--- src/rtl/mips_multicycle_fsm.sv ---
// ---------------------------------------------------------------------------
// mips_multicycle_fsm
//
// Main control state machine for the multicycle MIPS core. It sequences the
// shared ALU, memory, IR, PC and register file over several cycles for each
// instruction. It is a Moore machine: every output is decoded from the
// current state. PCEn also depends on Zero, and Illegal also depends on
// Opcode while the machine is in DECODE.
//
// Optional feature macro: MIPS_FSM_BNE_EN
//   defined   -> bne (000101) is supported. An isBne flag is latched in
//                DECODE, and BRANCH takes the branch when Zero ^ isBne.
//   undefined -> 000101 is treated as an illegal opcode.
//
// Ports:
//   clk        in   system clock, rising edge
//   reset_n    in   asynchronous reset, active-low
//   Opcode[5:0] in  IR[31:26], held by the IR from DECODE until FETCH
//   Zero       in   ALU zero flag
//   IorD       out  memory address select (0 = PC, 1 = ALUOut)
//   MemWrite   out  data memory write enable
//   IRWrite    out  instruction register load
//   RegDst     out  write register select (0 = rt, 1 = rd)
//   MemtoReg   out  write-back source (0 = ALUOut, 1 = Data)
//   RegWrite   out  register file write enable
//   ALUSrcA    out  ALU A source (0 = PC, 1 = A)
//   ALUSrcB[1:0] out ALU B source (00 = B, 01 = 4, 10 = SignImm, 11 = SignImm<<2)
//   ALUOp[1:0] out  to ALU decoder (00 add, 01 sub, 10 funct, 11 opcode)
//   PCSrc[1:0] out  next-PC source (00 ALUResult, 01 ALUOut, 10 jump target)
//   PCEn       out  PC load enable
//   InstrDone  out  one-cycle pulse in the final state of each instruction
//   Illegal    out  one-cycle pulse in DECODE for an unsupported opcode
//   State[3:0] out  current state, for debug
// ---------------------------------------------------------------------------
module mips_multicycle_fsm (
  input  logic       clk,
  input  logic       reset_n,
  input  logic [5:0] Opcode,
  input  logic       Zero,
  output logic       IorD,
  output logic       MemWrite,
  output logic       IRWrite,
  output logic       RegDst,
  output logic       MemtoReg,
  output logic       RegWrite,
  output logic       ALUSrcA,
  output logic [1:0] ALUSrcB,
  output logic [1:0] ALUOp,
  output logic [1:0] PCSrc,
  output logic       PCEn,
  output logic       InstrDone,
  output logic       Illegal,
  output logic [3:0] State
);

  typedef enum logic [3:0] {
    S_FETCH  = 4'd0,
    S_DECODE = 4'd1,
    S_MEMADR = 4'd2,
    S_MEMRD  = 4'd3,
    S_MEMWB  = 4'd4,
    S_MEMWR  = 4'd5,
    S_EXEC   = 4'd6,
    S_ALUWB  = 4'd7,
    S_BRANCH = 4'd8,
    S_IMMEX  = 4'd9,
    S_IMMWB  = 4'd10,
    S_JUMP   = 4'd11
  } state_t;

  localparam logic [5:0] OP_LW    = 6'b100011;
  localparam logic [5:0] OP_SW    = 6'b101011;
  localparam logic [5:0] OP_RTYPE = 6'b000000;
  localparam logic [5:0] OP_BEQ   = 6'b000100;
  localparam logic [5:0] OP_ADDI  = 6'b001000;
  localparam logic [5:0] OP_ORI   = 6'b001101;
  localparam logic [5:0] OP_XORI  = 6'b001110;
  localparam logic [5:0] OP_SLTI  = 6'b001010;
  localparam logic [5:0] OP_J     = 6'b000010;
`ifdef MIPS_FSM_BNE_EN
  localparam logic [5:0] OP_BNE   = 6'b000101;
`endif

  state_t state_q, state_d;

  // run_q is cleared by reset and set on the first clock edge after release.
  // While it is clear, the machine holds FETCH and suppresses all write
  // enables. As a result, the partial cycle in which reset is released
  // never writes, and the first real FETCH begins on the next edge.
  logic run_q, run_d;

  // Raw (ungated) decoded controls.
  logic mem_write_raw, ir_write_raw, reg_write_raw;
  logic pc_write, branch, done_raw, illegal_raw;
  logic branch_cond;

`ifdef MIPS_FSM_BNE_EN
  logic isbne_q, isbne_d;
`endif

  // -------------------------------------------------------------------------
  // Next state and output decode
  // -------------------------------------------------------------------------
  always_comb begin
    state_d       = state_q;
    IorD          = 1'b0;
    RegDst        = 1'b0;
    MemtoReg      = 1'b0;
    ALUSrcA       = 1'b0;
    ALUSrcB       = 2'b00;
    ALUOp         = 2'b00;
    PCSrc         = 2'b00;
    mem_write_raw = 1'b0;
    ir_write_raw  = 1'b0;
    reg_write_raw = 1'b0;
    pc_write      = 1'b0;
    branch        = 1'b0;
    done_raw      = 1'b0;
    illegal_raw   = 1'b0;

    case (state_q)
      S_FETCH: begin
        ALUSrcB      = 2'b01;
        ir_write_raw = 1'b1;
        pc_write     = 1'b1;
        state_d      = S_DECODE;
      end
      S_DECODE: begin
        ALUSrcB = 2'b11;
        case (Opcode)
          OP_LW, OP_SW:                        state_d = S_MEMADR;
          OP_RTYPE:                            state_d = S_EXEC;
          OP_BEQ:                              state_d = S_BRANCH;
`ifdef MIPS_FSM_BNE_EN
          OP_BNE:                              state_d = S_BRANCH;
`endif
          OP_ADDI, OP_ORI, OP_XORI, OP_SLTI:   state_d = S_IMMEX;
          OP_J:                                state_d = S_JUMP;
          default: begin
            illegal_raw = 1'b1;
            state_d     = S_FETCH;
          end
        endcase
      end
      S_MEMADR: begin
        ALUSrcA = 1'b1;
        ALUSrcB = 2'b10;
        // Opcode is read again here to choose between lw and sw. The IR must
        // therefore still hold it.
        state_d = (Opcode == OP_LW) ? S_MEMRD : S_MEMWR;
      end
      S_MEMRD: begin
        IorD    = 1'b1;
        state_d = S_MEMWB;
      end
      S_MEMWB: begin
        MemtoReg      = 1'b1;
        reg_write_raw = 1'b1;
        done_raw      = 1'b1;
        state_d       = S_FETCH;
      end
      S_MEMWR: begin
        IorD          = 1'b1;
        mem_write_raw = 1'b1;
        done_raw      = 1'b1;
        state_d       = S_FETCH;
      end
      S_EXEC: begin
        ALUSrcA = 1'b1;
        ALUOp   = 2'b10;
        state_d = S_ALUWB;
      end
      S_ALUWB: begin
        RegDst        = 1'b1;
        reg_write_raw = 1'b1;
        done_raw      = 1'b1;
        state_d       = S_FETCH;
      end
      S_BRANCH: begin
        ALUSrcA  = 1'b1;
        ALUOp    = 2'b01;
        PCSrc    = 2'b01;
        branch   = 1'b1;
        done_raw = 1'b1;
        state_d  = S_FETCH;
      end
      S_IMMEX: begin
        ALUSrcA = 1'b1;
        ALUSrcB = 2'b10;
        ALUOp   = 2'b11;
        state_d = S_IMMWB;
      end
      S_IMMWB: begin
        reg_write_raw = 1'b1;
        done_raw      = 1'b1;
        state_d       = S_FETCH;
      end
      S_JUMP: begin
        PCSrc    = 2'b10;
        pc_write = 1'b1;
        done_raw = 1'b1;
        state_d  = S_FETCH;
      end
      // Unused codes 12-15: all outputs stay at 0, and the machine recovers
      // to FETCH on the next edge.
      default: state_d = S_FETCH;
    endcase

    if (!run_q) begin
      state_d = S_FETCH;
    end
  end

  assign run_d = 1'b1;

`ifdef MIPS_FSM_BNE_EN
  always_comb begin
    isbne_d = isbne_q;
    if (state_q == S_DECODE) begin
      isbne_d = (Opcode == OP_BNE);
    end
  end
  assign branch_cond = Zero ^ isbne_q;
`else
  assign branch_cond = Zero;
`endif

  // -------------------------------------------------------------------------
  // State registers
  // -------------------------------------------------------------------------
  always_ff @(posedge clk or negedge reset_n) begin
    if (!reset_n) begin
      state_q <= S_FETCH;
      run_q   <= 1'b0;
    end else begin
      state_q <= state_d;
      run_q   <= run_d;
    end
  end

`ifdef MIPS_FSM_BNE_EN
  always_ff @(posedge clk or negedge reset_n) begin
    if (!reset_n) begin
      isbne_q <= 1'b0;
    end else begin
      isbne_q <= isbne_d;
    end
  end
`endif

  // -------------------------------------------------------------------------
  // Write enables and pulses are gated combinationally by reset_n, so they
  // drop in the same instant reset asserts. They are also gated by run_q,
  // which keeps them low in the cycle in which reset is released.
  // -------------------------------------------------------------------------
  logic en_ok;
  assign en_ok     = reset_n & run_q;
  assign MemWrite  = mem_write_raw & en_ok;
  assign IRWrite   = ir_write_raw & en_ok;
  assign RegWrite  = reg_write_raw & en_ok;
  assign PCEn      = (pc_write | (branch & branch_cond)) & en_ok;
  assign InstrDone = done_raw & en_ok;
  assign Illegal   = illegal_raw & en_ok;
  assign State     = state_q;

endmodule

--- config.mk ---
export PLATFORM = asap7
export DESIGN_NAME = mips_multicycle_fsm
export DESIGN_NICKNAME = d
export VERILOG_FILES = /design/src/rtl/mips_multicycle_fsm.sv
export SDC_FILE = /design/constraint.sdc
export NUM_CORES = 1
export LEC_CHECK = 0
export BUFFER_PORTS_ARGS = -buffer_cell BUFx2_ASAP7_75t_R
export CORE_MARGIN = 1.5
export CORE_UTILIZATION = 40
export CORNER = BC
export CTS_CLUSTER_DIAMETER = 25
export DETAILED_ROUTE_END_ITERATION = 6
export GPL_TIMING_DRIVEN = 0
export HOLD_SLACK_MARGIN = 6.0
export MAX_ROUTING_LAYER = M5
export PLACE_DENSITY = 0.73
export SLEW_MARGIN = 5
export SYNTH_ARGS = -nofsm -noshare
export SYNTH_HDL_FRONTEND = slang
export SYNTH_SLANG_ARGS = --single-unit
--- constraint.sdc ---
# times in ps, capacitances in fF
create_clock -name clk -period 190 [get_ports clk]
set_clock_uncertainty 20 [all_clocks]
set_input_delay 28.5 -clock clk [delete_from_list [all_inputs] [get_ports clk]]
set_output_delay 28.5 -clock clk [all_outputs]
set_load 1 [all_outputs]
==> results.yml, run 1 <==
critical_path:
  ff2ff_setup_slack_ps: 2
  endpoint_kind: "primary output"
  slowest_stage: "DFFASRHQNx1"
  cp_max_fo: 8
  timing.critical_path.mode_cell: "BUFx3"
  path_class: "flop to primary output"
  cp.arrival_ps: 164
  cp.buffers_inverters: 2
  r2r_cells: 7
  timing.rr.end: "State[2]$_DFF_PN0_"
  r2r-start: "State[0]$_DFF_PN0_"
  cp_slowest_stage_delay_ps: 53
  path_cells: "BUFx3 > AND4x1 > AO21x1 > AND2x2 > BUFx3"
  endpoint: "RegWrite"
  start_kind: "flop"
  crit_start: "State[0]$_DFF_PN0_"
  critical_path_depth: 5
  critPathTopFamily: "flip-flops"
  worstPathRequired_ps: 142
finish:
  drive_gt1_share_pct: 62.6
  nFillCells: 131
  fin_cells: 165
  syn2layout_area_growth_pct: 65.7
  final_cell_mix: "22 x BUFx3, 21 x BUFx2, 9 x BUFx6f"
  fin_area_sq_um: 14.8
  final_common_cell: "BUFx3"
  diodes: 0
  num-nets-final: 141
floorplanning:
  die_y_um: 7.72
  io_pins: 29
  start_util_pct: 41.4
  coreArea_sq_um: 21.6
  dieArea_sq_um: 59.6
  die_w_um: 7.72
  rows: 17
drt:
  drc: 0
  vias_per_cell: 5.61
  routed_wl_um: 245
  first_iter_violations: 11
  firstDrtPassIters: 2
  postRouteAntennaNets: 0
  routedWlPerCell_um: 1.48
  vias: 926
power_and_ir_drop:
  p_per_area_nw_per_um2: 8620
  p_clk_share_pct: 34.4
  p_int_mw: 0.0848
  swShare_pct: 33.4
  p_sw_mw: 0.0426
  irDropWorstVdd_mv: 3.85
  seqPwrFrac_pct: 22.7
  share_comb_of_total_power_pct: 43.0
  cellLeakagePower_nw: 11.7
global_route:
  gr-total-overflow: 0
  grt_max_degree: 10
  track_usage_pct: 6.46
  grt_first_pass_wirelength_um: 375
  grt_pass1_vias: 828
clock_network:
  clk_latency_ps: 26
  clockBufferDepth: 2
  h-tree-depth: 1
  cts_tree: "built"
  cts_root_buf: "BUFx2"
  clk_pin_slew_ps: 9
  cts_made_buffers: 3
  cts.sinks: 5
timing:
  fin_ws_ps: -22.2
  worst_pin_slew_ps: 39.1
  setup-tns-final_ps: -204
  max_freq_mhz: 4710
  min_period_ps: 212
  hold_viol: 0
  rsz0062_at_grt: "yes"
  hold-worst-slack_ps: 12.5
  maxSlewViolCount: 0
  relSlewSlack_pct: 87.8
  setup_viol: 13
  period_share_pct: 112
logic_synthesis:
  synth_seq_cells: 5
  synth.lib_cells_used.distinct: 29
  postSynthCellCount: 79
  syn_area_sq_um: 8.92
  avgSynthCellArea_sq_um: 0.113
  ys_warn_count: 1
  yosysSeqAreaShare_pct: 21.2
place:
  dp_hpwl_um: 181
  placedCellCount: 145
  place.gp.congestion: 0.586
  io_buffers: 27
  place_area_sq_um: 12.1
outcome:
  status: "finished with violations"
  violations: "setup timing"
run:
  cap_violations: 0
hold_path:
  hp-class: "primary input to asynchronous set/reset pin"
==> flip-flops by register name, indices dropped and copies added (netlist names) <==
signal  flops
State       4
run_q       1
==> layout make-up <==
type                       instances  area, sq um  area share, %
clock buffer                       4        0.292           1.97
timing repair buffer              43         3.86           26.1
inverter                          10        0.612           4.14
tap                               34        0.991           6.71
sequential                         5         1.90           12.8
tie                                6        0.262           1.78
multi-input combinational         58         6.25           42.3
buffer                             5        0.612           4.14
==> power by group through the flow <==
stage	sequential (mW)	clock [mW]	combinational [mW]
6_report	0.0289	0.0438	0.0547
5_1_grt	0.0290	0.0462	0.0569
4_1_cts	0.0290	0.0442	0.0509
3_5_place_dp	0.0295	0	0.0422
3_3_place_gp	0.0294	0	0.0418
2_1_floorplan	0.0292	0	0.0288
==> synth_stat cells <==
library cell  count  share of area (%)
INVx3             1               0.82
XNOR2x2           1                1.8
AND3x1            7                6.9
NOR2x1            2                2.0
INVx1             7                3.4
NAND2x1           1               0.98
AND2x2            7                6.9
BUFx6f            1                1.6
BUFx3             2                2.0
TIEHIx1           1               0.49
OR4x1             2                2.3
DFFASRHQNx1       5                 21
AND3x4            1                2.3
OA211x2           3                3.9
AO21x1            4                3.9
AO22x1            1                1.5
OR5x1             1                1.3
OR2x2             3                2.9
OAI21x1           1                1.3
BUFx2             2                1.6
AOI21x1           2                2.6
XOR2x2            1                1.8
OR3x1             5                4.9
INVx2             2                1.3
OA21x2            8                9.2
AO33x2            1                1.6
NAND3x1           2                3.6
AND5x1            1                1.3
AND4x1            4                4.6
==> kinds of logic (layout without fill, tap and decap cells) <==
family | Yosys count | in the layout | share of synthesized area, %
simple gates | 36 | 36 | 39.9
compound gates | 20 | 20 | 24.0
buf+inv | 15 | 62 | 10.8
flops | 5 | 5 | 21.2
xor+xnor | 2 | 2 | 3.59
other cells | 1 | 6 | 0.490
==> per-layer routing <==
metal  vias to the layer above  global-route usage, %  wire length (um)
M1                         378                      -                 -
M2                         477                   9.05                83
M3                          60                   10.1               124
M4                          11                   2.59                26
M5                           0                   2.49                10
M6                           0                      -                 0
M7                           -                      -                 0
==> tightest hold or removal path, cell delays in order <==
cell   delay [ps]
BUFx2          10
BUFx2          12
BUFx2          12
BUFx2          17
==> repair_timing <==
item | 4_1_cts | 5_1_grt
setup buffers | 7 | 6
hold endpoints to repair | 5 | 0
hold buffers | 3 | 0
gates resized for setup | 17 | 19
gates cloned | 1 | 0
pin swaps | 6 | 6
endpoints found under the setup margin | 15 | 16
==> worst min path at each step <==
stage | start | slack [ps] | endpoint
floorplan | reset_n | -8 | State[0]$_DFF_PN0_
global placement | reset_n | 10 | State[3]$_DFF_PN0_
detailed placement | reset_n | 11 | State[1]$_DFF_PN0_
CTS | reset_n | 12 | State[1]$_DFF_PN0_
global route | reset_n | 12 | State[3]$_DFF_PN0_
finish | reset_n | 13 | State[3]$_DFF_PN0_
==> through the flow <==
stage	util (%)	setup WS (ps)	power, mW
6_report	68.6	-22.2	0.127
5_1_grt	68.6	-26.9	0.132
4_1_cts	64.4	-23.3	0.124
3_5_place_dp	56.1	-2.16	0.0717
3_3_place_gp	56.1	-1.66	0.0712
2_1_floorplan	-	16.7	0.0580
(Power assumes the default switching activity.)
==> run 2: changes to the inputs <==
--- a/config.mk
+++ b/config.mk
@@ -7,14 +7,14 @@
 export LEC_CHECK = 0
 export BUFFER_PORTS_ARGS = -buffer_cell BUFx2_ASAP7_75t_R
 export CORE_MARGIN = 1.5
-export CORE_UTILIZATION = 40
+export CORE_UTILIZATION = 48
 export CORNER = BC
 export CTS_CLUSTER_DIAMETER = 25
 export DETAILED_ROUTE_END_ITERATION = 6
 export GPL_TIMING_DRIVEN = 0
 export HOLD_SLACK_MARGIN = 6.0
 export MAX_ROUTING_LAYER = M5
-export PLACE_DENSITY = 0.73
+export PLACE_DENSITY = 0.79
 export SLEW_MARGIN = 5
 export SYNTH_ARGS = -nofsm -noshare
 export SYNTH_HDL_FRONTEND = slang
==> run 2 against run 1 <==
Net effect:
- the run still ends with setup timing unresolved
- clock power is 3% higher
- setup slack worse by 2.2 ps
- register-to-register slack better by 2 ps
- first-iteration DRC count grew to 2.9 times the previous value
- design area stayed put
- critical path depth is 1 higher
- sequential power hardly changed
- final cell count is 0.61% lower
- power is 4.0% higher
==> results.yml, run 2 (synthesis results as in run 1) <==
finish:
  fin_util_pct: 85.6
  largest_reg_flops: 4
  fin_cells: 164
  drive_gt1_share_pct: 64.2
  final_common_cell: "BUFx3"
  final_cell_mix: "24 x BUFx3, 23 x BUFx2, 8 x OA21x2"
  syn2layout_area_growth_pct: 65.7
  fin_area_sq_um: 14.8
  diodes: 0
  num-nets-final: 144
timing:
  setup-tns-final_ps: -209
  rsz0062_at_grt: "yes"
  hold_viol: 0
  fin_ws_ps: -24.4
  min_period_ps: 214
  max_freq_mhz: 4660
  period_share_pct: 113
  relSlewSlack_pct: 87.0
  worst_pin_slew_ps: 41.6
  maxSlewViolCount: 0
  setup_viol: 15
critical_path:
  timing.rr.end: "State[3]$_DFF_PN0_"
  slowest_stage: "DFFASRHQNx1"
  start_kind: "flop"
  critical_path_depth: 6
  path_cells: "BUFx6f > INVx5 > AND4x1 > AO21x1 > AND2x2 > BUFx3"
  critPathTopFamily: "flip-flops"
  cp.buffers_inverters: 3
  endpoint_kind: "primary output"
  cp.arrival_ps: 166
  ff2ff_setup_slack_ps: 4
  worstPathRequired_ps: 142
  path_class: "flop to primary output"
  r2r-start: "State[0]$_DFF_PN0_"
  cp_slowest_stage_delay_ps: 46
  endpoint: "RegWrite"
  r2r_cells: 5
  crit_start: "State[1]$_DFF_PN0_"
  cp_max_fo: 6
place:
  dp_hpwl_um: 179
  placedCellCount: 141
  io_buffers: 27
  place_area_sq_um: 12.0
  place.gp.congestion: 0.555
drt:
  first_iter_violations: 32
  vias: 1029
  vias_per_cell: 6.27
  routedWlPerCell_um: 1.82
  firstDrtPassIters: 2
  drc: 0
  postRouteAntennaNets: 0
  routed_wl_um: 299
clock_network:
  cts.sinks: 5
  clockBufferDepth: 2
  clk_latency_ps: 27
  cts_made_buffers: 3
  cts_root_buf: "BUFx2"
  clk_pin_slew_ps: 10
  h-tree-depth: 1
  cts_tree: "built"
global_route:
  grt_first_pass_wirelength_um: 414
  grt_pass1_vias: 909
  track_usage_pct: 8.28
  gr-total-overflow: 0
  grt_max_degree: 11
floorplanning:
  die_y_um: 7.31
  die_w_um: 7.31
  dieArea_sq_um: 53.5
  start_util_pct: 51.6
  coreArea_sq_um: 17.3
  rows: 15
  io_pins: 29
hold_path:
  hp-class: "primary input to asynchronous set/reset pin"
power_and_ir_drop:
  total_power_mw: 0.133
  irDropWorstVdd_mv: 2.61
  p_per_area_nw_per_um2: 8970
  cellLeakagePower_nw: 11.7
outcome:
  status: "finished with violations"
  violations: "setup timing"
run:
  cap_violations: 0
## run 2: what timing repair did
action | CTS | global route
pin swaps | 4 | 5
gates resized for setup | 22 | 9
cloned | 0 | 2
endpoints found under the hold margin | 5 | 0
endpoints found under the setup margin | 15 | 15
setup buffers | 9 | 5
hold buffers | 3 | 0
## run 2: how the worst min path moves through the flow
stage / from / end / slack [ps] / depth (start not counted)
3_5_place_dp: reset_n / run_q$_DFF_PN0_ / 11 / 1
5_1_grt: reset_n / State[0]$_DFF_PN0_ / 13 / 4
2_1_floorplan: reset_n / State[0]$_DFF_PN0_ / -8 / 0
6_report: reset_n / State[0]$_DFF_PN0_ / 13 / 4
3_3_place_gp: reset_n / run_q$_DFF_PN0_ / 10 / 1
4_1_cts: reset_n / run_q$_DFF_PN0_ / 11 / 4
## run 2: routing by layer
layer	wire [um]	part of all wire (%)	global-route usage [%]	vias up
M1	-	-	-	384
M2	106	35	12.3	522
M3	151	51	14.1	105
M4	29	9.7	2.19	18
M5	11	3.7	1.90	0
M6	0	0	-	0
M7	0	0	-	-
## run 2: worst reg2reg max path, delay by kind of cell (launching register included)
kind / cells / stage delay, ps
flip-flops: 1 / 49
AND/OR/NAND/NOR: 1 / 24
AO/OA/AOI/OAI: 2 / 41
buffers and inverters: 2 / 38
## run 2: report_power, final
| group | total (mW) | internal [mW] | switching [mW] |
|---|---|---|---|
| combinational | 0.0587 | 0.0314 | 0.0272 |
| sequential | 0.0287 | 0.0271 | 0.00159 |
| clock | 0.0451 | 0.0276 | 0.0176 |
## run 2: cell type report
cell class | count | area (sq um)
repair buffers | 45 | 3.83
multi-input cells | 58 | 6.33
plain buffers | 5 | 0.671
clock buffers | 4 | 0.292
inverters | 10 | 0.583
fillers | 77 | 2.49
tie cells | 6 | 0.262
well taps | 30 | 0.875
flip-flops and latches | 5 | 1.90
repair inverters | 1 | 0.0437
## run 2: per-stage QoR
stage	hold slack, ps	setup slack, ps
2_1_floorplan	-8.40	16.7
3_3_place_gp	10.2	-1.08
3_5_place_dp	11.4	-1.33
4_1_cts	10.5	-19.4
5_1_grt	12.7	-27.6
6_report	12.6	-24.4
==> run 3: changes to the inputs <==
--- a/config.mk
+++ b/config.mk
@@ -6,13 +6,11 @@
 export NUM_CORES = 1
 export LEC_CHECK = 0
 export BUFFER_PORTS_ARGS = -buffer_cell BUFx2_ASAP7_75t_R
-export CORE_MARGIN = 1.5
 export CORE_UTILIZATION = 48
 export CORNER = BC
 export CTS_CLUSTER_DIAMETER = 25
 export DETAILED_ROUTE_END_ITERATION = 6
 export GPL_TIMING_DRIVEN = 0
-export HOLD_SLACK_MARGIN = 6.0
 export MAX_ROUTING_LAYER = M5
 export PLACE_DENSITY = 0.79
 export SLEW_MARGIN = 5
==> run 3 against run 2 <==
Net effect:
- the flow still finishes with violations (setup timing)
- power down 2.3%
- non-clock buffer count down 1
- final cell count down 1.2%
- sequential cell count unchanged
- fmax up 0.79%
- largest power group unchanged
- wire length down 9.4%
- highest routed layer unchanged
- count of clock-buffer cells in the layout unchanged
- core utilization up 0.59 points
- critical path depth down 1
- first-iteration DRC count up 16%
- critical endpoint is now IorD
==> results.yml, run 3 (synthesis results as in run 1) <==
drt:
  first_iter_violations: 37
  routed_wl_um: 271
  vias_per_cell: 6.06
  postRouteAntennaNets: 0
  routedWlPerCell_um: 1.67
  vias: 982
  drc: 0
  firstDrtPassIters: 2
timing:
  maxSlewViolCount: 0
  fin_ws_ps: -22.7
  hold_viol: 0
  worst_pin_slew_ps: 44.5
  min_period_ps: 213
  setup_viol: 16
  rsz0062_at_grt: "yes"
  period_share_pct: 112
  setup-tns-final_ps: -204
  relSlewSlack_pct: 86.1
  max_freq_mhz: 4700
global_route:
  gr-total-overflow: 0
  grt_pass1_vias: 897
  grt_first_pass_wirelength_um: 408
  track_usage_pct: 10.3
  grt_max_degree: 11
place:
  dp_hpwl_um: 165
  place.gp.congestion: 0.543
  io_buffers: 27
floorplanning:
  start_util_pct: 51.6
  die_w_um: 6.31
  coreArea_sq_um: 17.3
  io_pins: 29
  dieArea_sq_um: 39.8
  die_y_um: 6.31
  rows: 15
finish:
  syn2layout_area_growth_pct: 66.8
  drive_gt1_share_pct: 64.4
  largest_reg_flops: 4
  diodes: 0
  final_cell_mix: "24 x BUFx3, 21 x BUFx2, 8 x BUFx6f, 8 x OA21x2"
  final_common_cell: "BUFx3"
  num-nets-final: 142
power_and_ir_drop:
  irDropWorstVdd_mv: 3.03
  cellLeakagePower_nw: 11.9
  total_power_mw: 0.130
  p_per_area_nw_per_um2: 8700
critical_path:
  endpoint_kind: "primary output"
  cp.arrival_ps: 164
  cp_max_fo: 5
  worstPathRequired_ps: 142
  path_class: "flop to primary output"
  start_kind: "flop"
clock_network:
  cts_tree: "built"
  clockBufferDepth: 2
  cts_root_buf: "BUFx2"
  clk_pin_slew_ps: 10
  h-tree-depth: 1
  clk_latency_ps: 27
  cts_made_buffers: 3
  cts.sinks: 5
outcome:
  status: "finished with violations"
  violations: "setup timing"
hold_path:
  hp-class: "primary input to asynchronous set/reset pin"
run:
  cap_violations: 0
-- run 3: area by class of cell --
class	count	area [sq um]
buffer	5	0.671
tap	30	0.875
tie	6	0.262
sequential	5	1.90
clock buffer	4	0.292
inverter	10	0.554
fill	76	2.39
multi-input combinational	58	6.50
timing repair buffer	44	3.83
-- run 3: worst paths after layout --
| path | from | to | slack, ps | depth (start not counted) |
|---|---|---|---|---|
| worst max-delay path | State[1]$_DFF_PN0_ | IorD | -23 | 5 |
| worst min-delay path | reset_n | State[3]$_DFF_PN0_ | 0.8 | 3 |
| worst max register to register | State[2]$_DFF_PN0_ | State[0]$_DFF_PN0_ | -3 | 5 |
| worst min register to register | run_q$_DFF_PN0_ | State[1]$_DFF_PN0_ | 16 | 1 |
| max in group asynchronous | reset_n | State[0]$_DFF_PN0_ | 137 | 3 |
| min in group clk | run_q$_DFF_PN0_ | State[1]$_DFF_PN0_ | 16 | 1 |
-- run 3: critical path, stage by stage (launching register included) --
cell and delay, ps:
DFFASRHQNx1 47, BUFx6f 20, BUFx6f 14, XOR2x2 23, AND3x1 18, BUFx3 13
-- run 3: routing by layer --
metal | routed length [um] | part of all wire (%) | track usage (%) | vias to the layer above
M5 | 9 | 3.3 | 3.06 | 0
M2 | 95 | 35 | 16.7 | 504
M7 | 0 | 0 | - | -
M4 | 30 | 11 | 2.47 | 15
M3 | 136 | 50 | 16.1 | 83
M1 | - | - | - | 380
M6 | 0 | 0 | - | 0
-- run 3: power breakdown --
| part | leakage (nW) | internal, mW | switching, mW |
|---|---|---|---|
| registers | 0.532 | 0.0271 | 0.00175 |
| clock network | 0.174 | 0.0276 | 0.0175 |
| logic | 11.2 | 0.0300 | 0.0255 |
-- run 3: per-stage QoR --
step	setup WS (ps)	cells	hold WS [ps]	instance area [sq um]	util (%)
finish	-22.7	162	0.813	14.9	86.2
detailed placement	-0.698	141	11.0	12.0	69.4
CTS	-21.3	157	0.135	14.2	82.0
floorplan	16.7	84	-8.40	9.14	-
global placement	-0.928	141	10.2	12.0	69.4
global route	-26.4	162	1.91	14.9	86.2
-- run 3: what timing repair did --
| item | CTS | global route |
|---|---|---|
| pin swaps | 7 | 5 |
| hold buffers | 2 | 0 |
| setup buffers | 10 | 5 |
| endpoints found under the hold margin | 5 | 0 |
| resized for setup | 27 | 7 |
| endpoints found under the setup margin | 15 | 18 |
